`src/rtl/trap_handler_if.sv`:
```
// rtl/trap_handler_if.sv - flush/redirect handshake between trap_handler and fetch
//
// Signals
//   flush           trap_handler -> fetch  kill all younger in-flight instructions
//   redirect_valid  trap_handler -> fetch  redirect_pc is valid
//   redirect_pc     trap_handler -> fetch  new fetch PC
//   redirect_ready  fetch -> trap_handler  fetch accepts the redirect
// Modports
//   master  trap_handler side
//   slave   fetch side
interface trap_handler_if;
  logic        flush;
  logic        redirect_valid;
  logic [31:0] redirect_pc;
  logic        redirect_ready;

  modport master (
    output flush,
    output redirect_valid,
    output redirect_pc,
    input  redirect_ready
  );

  modport slave (
    input  flush,
    input  redirect_valid,
    input  redirect_pc,
    output redirect_ready
  );
endinterface

```
`src/rtl/trap_handler.sv`:
```
// rtl/trap_handler.sv - M-mode trap/mret handler hosting mstatus, mtvec, mepc, mcause, mtval
//
// Optional feature macro: TRAP_HANDLER_COUNT_EN adds read-only CSR 0x7C0 mtrapcnt,
// a saturating count of accepted traps.
//
// Ports
//   i_clk          in   core clock
//   i_rst_n        in   asynchronous active-low reset
//   i_pc           in   PC of the instruction trapping or executing mret
//   i_trap_req     in   trap request from dispatch
//   i_trap_cause   in   exception code
//   i_trap_tval    in   trap value
//   i_mret         in   mret retiring this cycle
//   i_csr_we       in   CSR write strobe
//   i_csr_addr     in   CSR address, shared by read and write
//   i_csr_wdata    in   CSR write data, already merged for csrrs/csrrc
//   o_csr_rdata    out  combinational read data, 0 for unmapped addresses
//   o_csr_hit      out  i_csr_addr maps to a CSR implemented here
//   o_busy         out  handler is not idle; upstream stalls issue
//   o_mie          out  mstatus.MIE
//   redir          master side of the flush/redirect handshake
module trap_handler #(
  parameter logic [31:0] RESET_MTVEC = 32'h0000_0100,
  parameter int          CAUSE_W     = 5
) (
  input  logic               i_clk,
  input  logic               i_rst_n,
  input  logic [31:0]        i_pc,
  input  logic               i_trap_req,
  input  logic [CAUSE_W-1:0] i_trap_cause,
  input  logic [31:0]        i_trap_tval,
  input  logic               i_mret,
  input  logic               i_csr_we,
  input  logic [11:0]        i_csr_addr,
  input  logic [31:0]        i_csr_wdata,
  output logic [31:0]        o_csr_rdata,
  output logic               o_csr_hit,
  output logic               o_busy,
  output logic               o_mie,
  trap_handler_if.master     redir
);

  localparam logic [11:0] ADDR_MSTATUS  = 12'h300;
  localparam logic [11:0] ADDR_MTVEC    = 12'h305;
  localparam logic [11:0] ADDR_MEPC     = 12'h341;
  localparam logic [11:0] ADDR_MCAUSE   = 12'h342;
  localparam logic [11:0] ADDR_MTVAL    = 12'h343;
  localparam logic [11:0] ADDR_MTRAPCNT = 12'h7C0;

  typedef enum logic [1:0] {
    IDLE     = 2'd0,
    FLUSH    = 2'd1,
    REDIRECT = 2'd2
  } state_t;

  state_t state_q, state_d;

  logic               mie_q, mpie_q;
  logic [31:2]        mtvec_q;
  logic [31:2]        mepc_q;
  logic [CAUSE_W-1:0] mcause_q;
  logic [31:0]        mtval_q;
  logic [31:2]        target_q;

  logic trap_take, mret_take, csr_wr;

  // Outputs decode only the state register, so nothing from i_trap_req reaches
  // them combinationally and an asynchronous reset drops them at once.
  always_comb begin
    state_d        = state_q;
    trap_take      = 1'b0;
    mret_take      = 1'b0;
    csr_wr         = 1'b0;
    o_busy         = 1'b1;
    redir.flush          = 1'b0;
    redir.redirect_valid = 1'b0;
    case (state_q)
      IDLE: begin
        o_busy = 1'b0;
        // A trap takes priority over mret and suppresses any CSR write.
        csr_wr = i_csr_we & ~i_trap_req;
        if (i_trap_req) begin
          trap_take = 1'b1;
          state_d   = FLUSH;
        end else if (i_mret) begin
          mret_take = 1'b1;
          state_d   = FLUSH;
        end
      end
      FLUSH: begin
        redir.flush = 1'b1;
        state_d     = REDIRECT;
      end
      REDIRECT: begin
        redir.redirect_valid = 1'b1;
        if (redir.redirect_ready) state_d = IDLE;
      end
      default: state_d = IDLE;
    endcase
  end

  always_ff @(posedge i_clk or negedge i_rst_n) begin
    if (!i_rst_n) state_q <= IDLE;
    else          state_q <= state_d;
  end

  always_ff @(posedge i_clk or negedge i_rst_n) begin
    if (!i_rst_n) begin
      mie_q    <= 1'b0;
      mpie_q   <= 1'b0;
      mtvec_q  <= RESET_MTVEC[31:2];
      mepc_q   <= '0;
      mcause_q <= '0;
      mtval_q  <= '0;
      target_q <= '0;
    end else if (trap_take) begin
      mepc_q   <= i_pc[31:2];
      mcause_q <= i_trap_cause;
      mtval_q  <= i_trap_tval;
      mpie_q   <= mie_q;
      mie_q    <= 1'b0;
      target_q <= mtvec_q;
    end else begin
      if (csr_wr) begin
        case (i_csr_addr)
          ADDR_MSTATUS: begin
            mie_q  <= i_csr_wdata[3];
            mpie_q <= i_csr_wdata[7];
          end
          ADDR_MTVEC:  mtvec_q  <= i_csr_wdata[31:2];
          ADDR_MEPC:   mepc_q   <= i_csr_wdata[31:2];
          ADDR_MCAUSE: mcause_q <= i_csr_wdata[CAUSE_W-1:0];
          ADDR_MTVAL:  mtval_q  <= i_csr_wdata;
          default: ;
        endcase
      end
      // mret's mstatus update overrides a same-cycle mstatus write; the
      // redirect target is the mepc value before any same-cycle write.
      if (mret_take) begin
        mie_q    <= mpie_q;
        mpie_q   <= 1'b1;
        target_q <= mepc_q;
      end
    end
  end

`ifdef TRAP_HANDLER_COUNT_EN
  logic [31:0] trap_cnt_q;

  always_ff @(posedge i_clk or negedge i_rst_n) begin
    if (!i_rst_n)                                  trap_cnt_q <= '0;
    else if (trap_take && (trap_cnt_q != '1))      trap_cnt_q <= trap_cnt_q + 32'd1;
  end
`endif

  always_comb begin
    o_csr_rdata = '0;
    o_csr_hit   = 1'b1;
    case (i_csr_addr)
      ADDR_MSTATUS: begin
        o_csr_rdata[12:11] = 2'b11;
        o_csr_rdata[7]     = mpie_q;
        o_csr_rdata[3]     = mie_q;
      end
      ADDR_MTVEC:  o_csr_rdata = {mtvec_q, 2'b00};
      ADDR_MEPC:   o_csr_rdata = {mepc_q, 2'b00};
      ADDR_MCAUSE: o_csr_rdata = {{(32-CAUSE_W){1'b0}}, mcause_q};
      ADDR_MTVAL:  o_csr_rdata = mtval_q;
`ifdef TRAP_HANDLER_COUNT_EN
      ADDR_MTRAPCNT: o_csr_rdata = trap_cnt_q;
`endif
      default: o_csr_hit = 1'b0;
    endcase
  end

  assign o_mie             = mie_q;
  assign redir.redirect_pc = {target_q, 2'b00};

  logic unused_pc_lsbs;
  assign unused_pc_lsbs = ^{i_pc[1:0], ADDR_MTRAPCNT};

endmodule

```
`src/flat_wrapper.sv`:
```
// flat-port wrapper written by rule: the top's interface ports become plain ports
module trap_handler_flat 
#(
  parameter logic [31:0] RESET_MTVEC = 32'h0000_0100,
  parameter int          CAUSE_W     = 5
)
  (i_clk, i_rst_n, i_pc, i_trap_req, i_trap_cause, i_trap_tval, i_mret, i_csr_we, i_csr_addr, i_csr_wdata, o_csr_rdata, o_csr_hit, o_busy, o_mie, redir_flush, redir_redirect_valid, redir_redirect_pc, redir_redirect_ready);
  trap_handler_if redir_i ();
  input  logic i_clk;
  input  logic i_rst_n;
  input  logic [31:0] i_pc;
  input  logic i_trap_req;
  input  logic [CAUSE_W-1:0] i_trap_cause;
  input  logic [31:0] i_trap_tval;
  input  logic i_mret;
  input  logic i_csr_we;
  input  logic [11:0] i_csr_addr;
  input  logic [31:0] i_csr_wdata;
  output logic [31:0] o_csr_rdata;
  output logic o_csr_hit;
  output logic o_busy;
  output logic o_mie;
  output wire logic [$bits(redir_i.flush)-1:0] redir_flush;
  output wire logic [$bits(redir_i.redirect_valid)-1:0] redir_redirect_valid;
  output wire logic [$bits(redir_i.redirect_pc)-1:0] redir_redirect_pc;
  input wire logic [$bits(redir_i.redirect_ready)-1:0] redir_redirect_ready;
  assign redir_flush = redir_i.flush;
  assign redir_redirect_valid = redir_i.redirect_valid;
  assign redir_redirect_pc = redir_i.redirect_pc;
  assign redir_i.redirect_ready = redir_redirect_ready;
  trap_handler #(.RESET_MTVEC(RESET_MTVEC), .CAUSE_W(CAUSE_W)) u_core (.i_clk(i_clk), .i_rst_n(i_rst_n), .i_pc(i_pc), .i_trap_req(i_trap_req), .i_trap_cause(i_trap_cause), .i_trap_tval(i_trap_tval), .i_mret(i_mret), .i_csr_we(i_csr_we), .i_csr_addr(i_csr_addr), .i_csr_wdata(i_csr_wdata), .o_csr_rdata(o_csr_rdata), .o_csr_hit(o_csr_hit), .o_busy(o_busy), .o_mie(o_mie), .redir(redir_i));
endmodule
```
`config.mk`:
```
export PLATFORM = asap7
export DESIGN_NAME = trap_handler_flat
export DESIGN_NICKNAME = d
export VERILOG_FILES = /design/src/rtl/trap_handler_if.sv /design/src/rtl/trap_handler.sv /design/src/flat_wrapper.sv
export SDC_FILE = /design/constraint.sdc
export NUM_CORES = 1
export LEC_CHECK = 0
export ABC_AREA = 1
export BUFFER_PORTS_ARGS = -buffer_cell BUFx2_ASAP7_75t_R
export CAP_MARGIN = 20
export CORE_MARGIN = 1
export CORE_UTILIZATION = 45
export CORNER = WC
export CTS_BUF_LIST = BUFx4_ASAP7_75t_R
export CTS_CLUSTER_DIAMETER = 25
export DETAILED_ROUTE_END_ITERATION = 12
export PLACE_DENSITY = 0.67
export SLEW_MARGIN = 10
export SYNTH_ARGS = -nofsm -noshare
export SYNTH_HDL_FRONTEND = slang
export SYNTH_SLANG_ARGS = --single-unit
```
`constraint.sdc`:
```
# times in ps, capacitances in fF
create_clock -name i_clk -period 871 [get_ports i_clk]
set_clock_uncertainty 10 [all_clocks]
set_input_delay 261.3 -clock i_clk [delete_from_list [all_inputs] [get_ports i_clk]]
set_output_delay 261.3 -clock i_clk [all_outputs]
set_load 10 [all_outputs]
```
==> results of run 1 <==
-- kinds of logic after synthesis --
family | Yosys count | share of synthesized area (%)
flops | 131 | 40.1
compound gates | 244 | 22.7
simple gates | 351 | 27.9
other cells | 2 | 0.0707
buf+inv | 192 | 9.27
-- sequential cells by signal, summed over array words and instances, names as in the netlist --
register	cells
u_core.mtval_q	32
u_core.mepc_q	30
u_core.mtvec_q	30
u_core.target_q	30
u_core.mcause_q	5
u_core.state_q	2
u_core.mpie_q	1
u_core.o_mie	1
-- metal layers --
| layer | up-vias | global-route usage, % | wire length, um |
|---|---|---|---|
| M6 | 0 | 0 | 0 |
| M2 | 4954 | 22.5 | 1030 |
| M4 | 124 | 3.35 | 268 |
| M3 | 502 | 20.8 | 1390 |
| M1 | 3411 | - | - |
| M5 | 0 | 2.87 | 110 |
| M7 | - | 0 | 0 |
-- layout make-up --
class,instances,area (um2)
well taps,122,3.56
flip-flops and latches,131,49.7
clock buffers,17,1.74
multi-input cells,595,62.7
repair buffers,217,17.6
fillers,1509,124
clock inverters,15,1.56
inverters,131,5.93
tie cells,133,5.82
-- metrics by stage --
step / instances / TNS [ps]
3_3_place_gp: 1327 / -48.3
2_1_floorplan: 1051 / 0
3_5_place_dp: 1327 / -51.6
4_1_cts: 1359 / 0
6_report: 1361 / 0
5_1_grt: 1361 / 0
-- repair_timing --
| item | CTS | global route |
|---|---|---|
| setup endpoints to repair | 10 | 28 |
| pin swaps | 1 | 1 |
| endpoints found under the hold margin | 0 | 0 |
| resized for setup | 8 | 28 |
| setup buffers | 0 | 2 |
-- Yosys cell counts, types with 17 or more instances --
| cell | count |
|---|---|
| INVx1 | 127 |
| AO21x1 | 34 |
| BUFx3 | 32 |
| AND2x2 | 30 |
| NAND2x1 | 151 |
| NAND3x1 | 40 |
| OA21x2 | 37 |
| BUFx2 | 17 |
| AOI22x1 | 36 |
| OAI21x1 | 103 |
| OR3x1 | 25 |
| AOI21x1 | 32 |
| NOR2x1 | 87 |
| DFFASRHQNx1 | 131 |
-- where the power goes --
part	internal [mW]	switching [mW]	leakage [nW]
registers	0.212	0.0363	333
clock network	0.0347	0.0583	49.9
logic	0.137	0.256	1090
-- worst max path at each step --
stage / startpoint / to / slack, ps / cells after the start
2_1_floorplan: i_csr_addr[9] / o_csr_rdata[22] / 20 / 8
5_1_grt: i_csr_addr[9] / o_csr_rdata[21] / 2 / 9
3_5_place_dp: i_csr_addr[6] / o_csr_rdata[4] / -14 / 11
4_1_cts: i_csr_addr[0] / o_csr_rdata[23] / 0.4 / 10
3_3_place_gp: i_csr_addr[6] / o_csr_rdata[7] / -15 / 11
6_report: i_csr_addr[9] / o_csr_rdata[21] / 15 / 9
-- cell usage in the layout, fill, tap and decap left out, drive strengths merged, types with 2 or more instances in the layout --
cell type | synthesis | routed
BUF | 61 | 234
NAND2 | 157 | 157
INV | 131 | 145
DFFASRHQN | 131 | 131
TIEHI | 1 | 131
OAI21 | 103 | 103
NOR2 | 90 | 90
NAND3 | 41 | 41
OA21 | 37 | 37
AOI22 | 36 | 36
AO21 | 34 | 34
AOI21 | 32 | 32
AND2 | 31 | 31
OR3 | 25 | 25
AND3 | 5 | 5
OAI22 | 2 | 2
TIELO | 1 | 2
==> flow_metrics.py, run 1 <==
metrics = {
    "global_route": {
        "globalRoute.totalOverflow": 0,
        "grt_max_degree": 74,
        "grtUsageTotal_pct": 10.1,
        "grt_pass1_vias": 8575,
        "grt_pass1_wl_mm": 4.38,
    },
    "power": {
        "total_power_mw": 0.736,
        "vdd_drop_max_mv": 2.96,
        "cellPowerDensity_nw_per_um2": 4960,
        "p_leak_nw": 1480,
    },
    "finish": {
        "diodes": 0,
        "num-nets-final": 1345,
        "areaGrowthSynthToFinish_pct": 20.1,
        "finalInstanceArea_um2": 149,
        "layout-drive-gt1-share_pct": 27.1,
        "final_util_pct": 54.6,
    },
    "worst_setup_path": {
        "cp-end-kind": "output pin",
        "cp.required_ps": 600,
        "rr_worst_depth": 7,
        "arrival_ps": 585,
        "path_max_fanout": 9,
        "worstSetupPathType": "input pin to output pin",
        "r2r-end": "u_core.o_mie",
        "slowest_delay_ps": 49,
        "setup.worst_path.start_class": "input pin",
        "critPathBufInv": 3,
        "timing.rr.start": "u_core.state_q[1]",
        "path_cells": "BUFx2 -> AND2x2 -> NAND2x2 -> NOR2x1 -> NAND2x2 -> BUFx6f -> NOR2x1 -> OR3x1 -> BUFx3",
        "cp_slowest_cell": "OR3x1",
        "worst-r2r-setup-slack_ps": 333,
        "critical-path-top-delay-family": "simple AND/OR/NAND/NOR gates",
    },
    "sta": {
        "max_slew_margin_pct": 23.3,
        "worstMarginPinSlew_ps": 245,
        "timing.hold.ws_ps": 72.2,
        "setup_slack_ps": 15.0,
        "rsz0062_at_grt": "false",
        "fmax_mhz": 1170,
        "hold_viol_final": 0,
        "drv_slew": 0,
        "final_min_period_over_clock_period_pct": 98.3,
        "post-route-min-period_ps": 856,
        "setup_viol": 0,
    },
    "clocking": {
        "hold_buffers": 0,
        "clockBufferDepth": 2,
        "clk_pin_slew_ps": 35,
        "cts_root_buf": "BUFx4",
        "cts_made_buffers": 17,
        "clock_latency_ps": 113,
        "htree_levels": 4,
        "cts_tree": "built",
        "clock_sinks": 131,
    },
    "routing": {
        "vias": 8991,
        "viasPerCell": 6.61,
        "drcViolationCount": 0,
        "ant_nets": 0,
        "drtIter0Drc": 92,
        "routed_wirelength_mm": 2.80,
        "detail_route.first_pass.iterations": 2,
        "post_drt_wl_per_cell_um": 2.05,
    },
    "hold_path": {
        "hold_end": "u_core.target_q[11]",
        "hp-start": "u_core.target_q[11]",
        "min_path_cells": 1,
        "hold_path.class": "register to register",
    },
    "die": {
        "start_util_pct": 45.5,
        "fp.dieH_um": 18.6,
        "ios": 188,
        "fp.dieW_um": 18.6,
        "dieArea_um2": 345,
        "core_area_um2": 272,
        "placementRows": 61,
    },
    "place": {
        "placed_area_um2": 144,
        "numPortBuffers": 183,
        "pre_cts_ws_ps": -13.7,
        "place_congestion": 0.534,
        "dp_hpwl_mm": 2.00,
    },
    "logic_synthesis": {
        "ys_ff_latch": 131,
        "ys.warnings.count": 1,
        "ys_types": 28,
        "synth_seq_area_share_pct": 40.1,
        "synth_top_cell_by_area": "DFFASRHQNx1",
        "async_reset_ff_share_pct": 100,
        "ys_dominant_reg_cell": "DFFASRHQNx1",
        "syn_avg_cell_area_um2": 0.135,
        "synth_area_um2": 124,
        "yosysTopAreaCellShare_pct": 40.1,
        "yosys-top-cells-area": "DFFASRHQNx1, NAND2x1, OAI21x1",
        "synth_cells": 920,
    },
    "run_status": {
        "outcome": "finished clean",
    },
    "run": {
        "maxCapViolations": 0,
    },
}
No activity file was read; power rests on OpenSTA's default activity.
==> run 2: changes to the inputs <==
--- a/config.mk
+++ b/config.mk
@@ -8,12 +8,13 @@
 export ABC_AREA = 1
 export BUFFER_PORTS_ARGS = -buffer_cell BUFx2_ASAP7_75t_R
 export CAP_MARGIN = 20
-export CORE_MARGIN = 1
+export CORE_MARGIN = 0.5
 export CORE_UTILIZATION = 45
 export CORNER = WC
 export CTS_BUF_LIST = BUFx4_ASAP7_75t_R
 export CTS_CLUSTER_DIAMETER = 25
 export DETAILED_ROUTE_END_ITERATION = 12
+export GPL_TIMING_DRIVEN = 0
 export PLACE_DENSITY = 0.67
 export SLEW_MARGIN = 10
 export SYNTH_ARGS = -nofsm -noshare
==> flow_metrics.py, run 2 (same netlist as run 1, synthesis figures left out) <==
metrics = {
    "finish": {
        "areaGrowthSynthToFinish_pct": 25.2,
        "final_util_pct": 56.9,
        "regMostFlops": "u_core.mtval_q",
        "fin_cells": 1405,
        "layout_commonest_cell": "BUFx2",
        "layout-drive-gt1-share_pct": 29.8,
        "largest_reg_flops": 32,
        "num-nets-final": 1390,
        "diodes": 0,
        "layout_common_cells": "BUFx2, NAND2x1, DFFASRHQNx1, TIEHIx1, INVx1",
    },
    "clocking": {
        "clk_pin_slew_ps": 38,
        "htree_levels": 4,
        "cts_made_buffers": 17,
        "cts_root_buf": "BUFx4",
        "cts_tree": "built",
        "clockBufferDepth": 2,
        "hold_buffers": 0,
        "clock_latency_ps": 113,
        "clock_sinks": 131,
    },
    "worst_setup_path": {
        "timing.rr.start": "u_core.state_q[1]",
        "path_max_fanout": 7,
        "setup.worst_path.start_class": "input pin",
        "r2r-end": "u_core.target_q[21]",
        "slowest_delay_ps": 52,
        "worstSetupPathType": "input pin to output pin",
        "cp_slowest_cell": "OR3x1",
        "worst-r2r-setup-slack_ps": 401,
        "cp-end-kind": "output pin",
        "path_cells": "BUFx2 -> AND2x2 -> NAND2x2 -> NOR2x2 -> NAND2x2 -> BUFx6f -> BUFx2 -> NOR2x1 -> OR3x1 -> BUFx6f",
        "rr_worst_depth": 7,
        "arrival_ps": 591,
        "cp.required_ps": 600,
    },
    "global_route": {
        "grt_pass1_vias": 8893,
        "globalRoute.totalOverflow": 0,
        "grt_max_degree": 51,
        "grtUsageTotal_pct": 12.4,
        "grt_pass1_wl_mm": 4.63,
    },
    "power": {
        "p_leak_nw": 1680,
        "cellPowerDensity_nw_per_um2": 4880,
        "vdd_drop_max_mv": 2.87,
    },
    "sta": {
        "final_min_period_over_clock_period_pct": 99.0,
        "worstMarginPinSlew_ps": 151,
        "fmax_mhz": 1160,
        "post-route-min-period_ps": 862,
        "rsz0062_at_grt": "false",
        "drv_slew": 0,
        "hold_viol_final": 0,
        "setup_viol": 0,
        "max_slew_margin_pct": 52.7,
    },
    "hold_path": {
        "min_path_cells": 1,
        "hp-start": "u_core.target_q[13]",
        "hold_path.class": "register to register",
        "hold_end": "u_core.target_q[13]",
    },
    "routing": {
        "post_drt_wl_per_cell_um": 2.19,
        "drtIter0Drc": 125,
        "detail_route.first_pass.iterations": 4,
        "vias": 9507,
        "routed_wirelength_mm": 3.08,
        "ant_nets": 0,
        "viasPerCell": 6.77,
        "drcViolationCount": 0,
    },
    "die": {
        "start_util_pct": 45.5,
        "placementRows": 61,
        "ios": 188,
        "core_area_um2": 272,
        "dieArea_um2": 309,
        "fp.dieH_um": 17.6,
        "fp.dieW_um": 17.6,
    },
    "run_status": {
        "outcome": "finished clean",
    },
    "place": {
        "dp_cells": 1358,
        "numPortBuffers": 183,
        "dp_hpwl_mm": 2.29,
        "place_congestion": 0.568,
    },
    "run": {
        "maxCapViolations": 0,
    },
}
==> run 2: worst max-delay path by stage <==
stage	start	end	slack [ps]	depth (start not counted)
4_1_cts	i_csr_addr[0]	o_csr_rdata[4]	2	10
6_report	i_csr_addr[9]	o_csr_rdata[5]	9	10
5_1_grt	i_csr_addr[0]	o_csr_rdata[29]	0.2	10
2_1_floorplan	i_csr_addr[9]	o_csr_rdata[22]	20	8
3_3_place_gp	i_csr_addr[6]	o_csr_rdata[27]	-65	10
3_5_place_dp	i_csr_addr[6]	o_csr_rdata[29]	-65	10
==> run 2: what timing repair did <==
item	4_1_cts	5_1_grt
resized for setup	90	15
setup endpoints to repair	33	28
setup buffers	13	1
cloned	2	0
pin swaps	9	4
==> run 2: cell type report <==
class | count | area (um2)
Clock inverter | 14 | 1.71
Tie cell | 133 | 5.82
Fill cell | 1557 | 117
Buffer | 61 | 6.30
Inverter | 131 | 5.86
Timing Repair Buffer | 201 | 17.6
Clock buffer | 17 | 1.74
Sequential cell | 131 | 49.7
Multi-Input combinational cell | 595 | 62.8
Tap cell | 122 | 3.56
==> run 2: report_power, final <==
part / internal, mW / leakage [nW] / switching, mW
Combinational: 0.146 / 1300 / 0.266
Clock: 0.0345 / 49.2 / 0.0591
Sequential: 0.212 / 333 / 0.0359
==> run 2: per-stage QoR <==
stage / worst slack (ps) / instance area, um2 / power, mW / setup TNS, ps / hold slack, ps
after floorplan: 19.7 / 129 / 0.593 / 0 / 70.2
after global placement: -65.3 / 146 / 0.663 / -1478 / 73.0
after detailed placement: -65.1 / 147 / 0.666 / -1552 / 73.8
after CTS: 2.10 / 155 / 0.758 / 0 / 73.2
after global routing: 0.246 / 155 / 0.782 / 0 / 75.8
final: 9.02 / 155 / 0.756 / 0 / 72.4
==> run 2: metal layers <==
layer	track usage [%]	wire, um	part of all wire, %
M7	0	0	0
M6	0	0	0
M5	2.64	95	3.1
M4	2.97	289	9.4
M3	25.6	1540	50
M2	29.4	1150	37
==> run 2: worst max-delay path, delay by kind of cell <==
| kind | cells | cell delay [ps] |
|---|---|---|
| buffers and inverters | 4 | 139 |
| AND/OR/NAND/NOR | 6 | 187 |
==> run 3: changes to the inputs <==
--- a/config.mk
+++ b/config.mk
@@ -16,6 +16,8 @@
 export DETAILED_ROUTE_END_ITERATION = 12
 export GPL_TIMING_DRIVEN = 0
 export PLACE_DENSITY = 0.67
+export REMOVE_ABC_BUFFERS = 1
+export SKIP_LAST_GASP = 1
 export SLEW_MARGIN = 10
 export SYNTH_ARGS = -nofsm -noshare
 export SYNTH_HDL_FRONTEND = slang
==> flow_metrics.py, run 3 (same netlist as run 1, synthesis figures left out) <==
metrics = {
    "run_status": {
        "outcome": "finished clean",
    },
    "finish": {
        "diodes": 0,
        "layout_commonest_cell": "BUFx2",
        "regMostFlops": "u_core.mtval_q",
        "largest_reg_flops": 32,
        "num-nets-final": 1375,
        "layout-drive-gt1-share_pct": 29.3,
        "fin_cells": 1390,
        "layout_common_cells": "BUFx2, NAND2x1, DFFASRHQNx1, TIEHIx1, INVx1",
        "areaGrowthSynthToFinish_pct": 26.7,
        "fill_cells": 1518,
    },
    "routing": {
        "drcViolationCount": 0,
        "post_drt_wl_per_cell_um": 1.95,
        "route.m4.wl_um": 232,
        "viasPerCell": 6.52,
        "detail_route.first_pass.iterations": 3,
        "ant_nets": 0,
        "routed-wl-m3_mm": 1.39,
        "routed_wirelength_mm": 2.72,
        "drtIter0Drc": 143,
        "top_layer_used": "M5",
        "m2_length_mm": 1.02,
        "vias": 9069,
    },
    "worst_setup_path": {
        "cp-end-kind": "output pin",
        "arrival_ps": 589,
        "setup.worst_path.start_class": "input pin",
        "worstSetupPathType": "input pin to output pin",
        "cp.required_ps": 600,
        "path_max_fanout": 8,
    },
    "clocking": {
        "clk_pin_slew_ps": 38,
        "cts_tree": "built",
        "cts_made_buffers": 17,
        "htree_levels": 4,
        "clock_latency_ps": 110,
        "clockBufferDepth": 2,
        "clock_sinks": 131,
        "cts_root_buf": "BUFx4",
        "hold_buffers": 0,
    },
    "die": {
        "fp.dieH_um": 17.6,
        "ios": 188,
        "start_util_pct": 45.5,
        "placementRows": 61,
        "core_area_um2": 272,
        "fp.dieW_um": 17.6,
        "dieArea_um2": 309,
    },
    "sta": {
        "post-route-min-period_ps": 860,
        "fin_tns_setup_ps": 0,
        "setup_viol": 0,
        "worstMarginPinSlew_ps": 187,
        "hold_viol_final": 0,
        "max_slew_margin_pct": 41.4,
        "drv_slew": 0,
        "fmax_mhz": 1160,
        "final_min_period_over_clock_period_pct": 98.7,
    },
    "power": {
        "p_leak_nw": 1760,
        "vdd_drop_max_mv": 3.70,
        "cellPowerDensity_nw_per_um2": 4820,
    },
    "place": {
        "dp_hpwl_mm": 1.96,
        "place_congestion": 0.521,
        "dp_cells": 1337,
        "numPortBuffers": 183,
    },
    "run": {
        "maxCapViolations": 0,
    },
    "global_route": {
        "grt_max_degree": 76,
        "grtUsageTotal_pct": 10.9,
        "globalRoute.totalOverflow": 0,
        "grt_pass1_wl_mm": 4.18,
        "grt_pass1_vias": 8400,
    },
    "hold_path": {
        "hold_path.class": "register to register",
    },
}
[run 3: changes by cell type in the layout (fill, tap and decap cells not counted), moves of 3 or more]
cell | previous run | this run
BUFx10 | 0 | 3
BUFx12 | 0 | 6
BUFx12f | 4 | 8
BUFx2 | 176 | 157
BUFx3 | 41 | 19
BUFx4f | 2 | 10
BUFx6f | 36 | 39
NOR2x1 | 86 | 81
NOR2x2 | 4 | 9
[run 3: through the flow]
stage	utilization (%)	power [mW]	hold WS, ps	setup slack, ps	area [um2]
2_1_floorplan	-	0.590	70.3	-384	124
3_3_place_gp	51.7	0.666	73.1	-799	141
3_5_place_dp	54.8	0.670	73.7	-111	149
4_1_cts	56.7	0.757	73.2	0.568	154
5_1_grt	57.6	0.784	75.1	-0.997	157
6_report	57.6	0.755	72.4	11.1	157
[run 3: worst paths after layout]
check,end,startpoint,depth (start not counted),slack [ps]
worst max-delay path,o_csr_rdata[22],i_csr_addr[8],10,11
worst min-delay path,u_core.target_q[26],u_core.target_q[26],1,72
worst max register to register,u_core.mtval_q[16],u_core.state_q[1],10,204
worst min register to register,u_core.target_q[26],u_core.target_q[26],1,72
max in group asynchronous,u_core.mtvec_q[8],i_rst_n,3,528
min in group asynchronous,u_core.target_q[25],i_rst_n,1,132
[run 3: area by class of cell]
type / instances / area (um2) / share of cell area, %
clock inverter: 14 / 1.11 / 0.707
tap: 122 / 3.56 / 2.27
clock buffer: 17 / 1.74 / 1.11
multi-input combinational: 596 / 63.4 / 40.4
sequential: 131 / 49.7 / 31.7
inverter: 131 / 5.98 / 3.81
timing repair buffer: 246 / 25.6 / 16.3
tie: 133 / 5.82 / 3.71
[run 3: critical path: stages]
cell	delay, ps
BUFx6f	19
AND2x4	29
NAND2x2	27
NOR2x2	35
BUFx6f	35
NAND2x2	22
BUFx6f	37
NOR2x1	21
OR3x1	52
BUFx6f	40
[run 3: what timing repair did]
| action | in CTS | in global routing |
|---|---|---|
| endpoints found under the setup margin | 31 | 31 |
| gates cloned | 1 | 1 |
| pin swaps | 8 | 15 |
| resized for setup | 50 | 46 |
| setup buffers | 13 | 7 |
[run 3: power breakdown]
group          switching [mW]  internal, mW
Sequential             0.0360         0.213
Clock                  0.0556        0.0330
Combinational           0.260         0.156
Total                   0.352         0.402
[run 3: layer usage]
| layer | up-vias | GRT usage (%) |
|---|---|---|
| M1 | 3470 | - |
| M2 | 4945 | 25.7 |
| M3 | 531 | 22.7 |
| M4 | 123 | 2.00 |
| M5 | 0 | 2.73 |
| M6 | 0 | 0 |
| M7 | - | 0 |
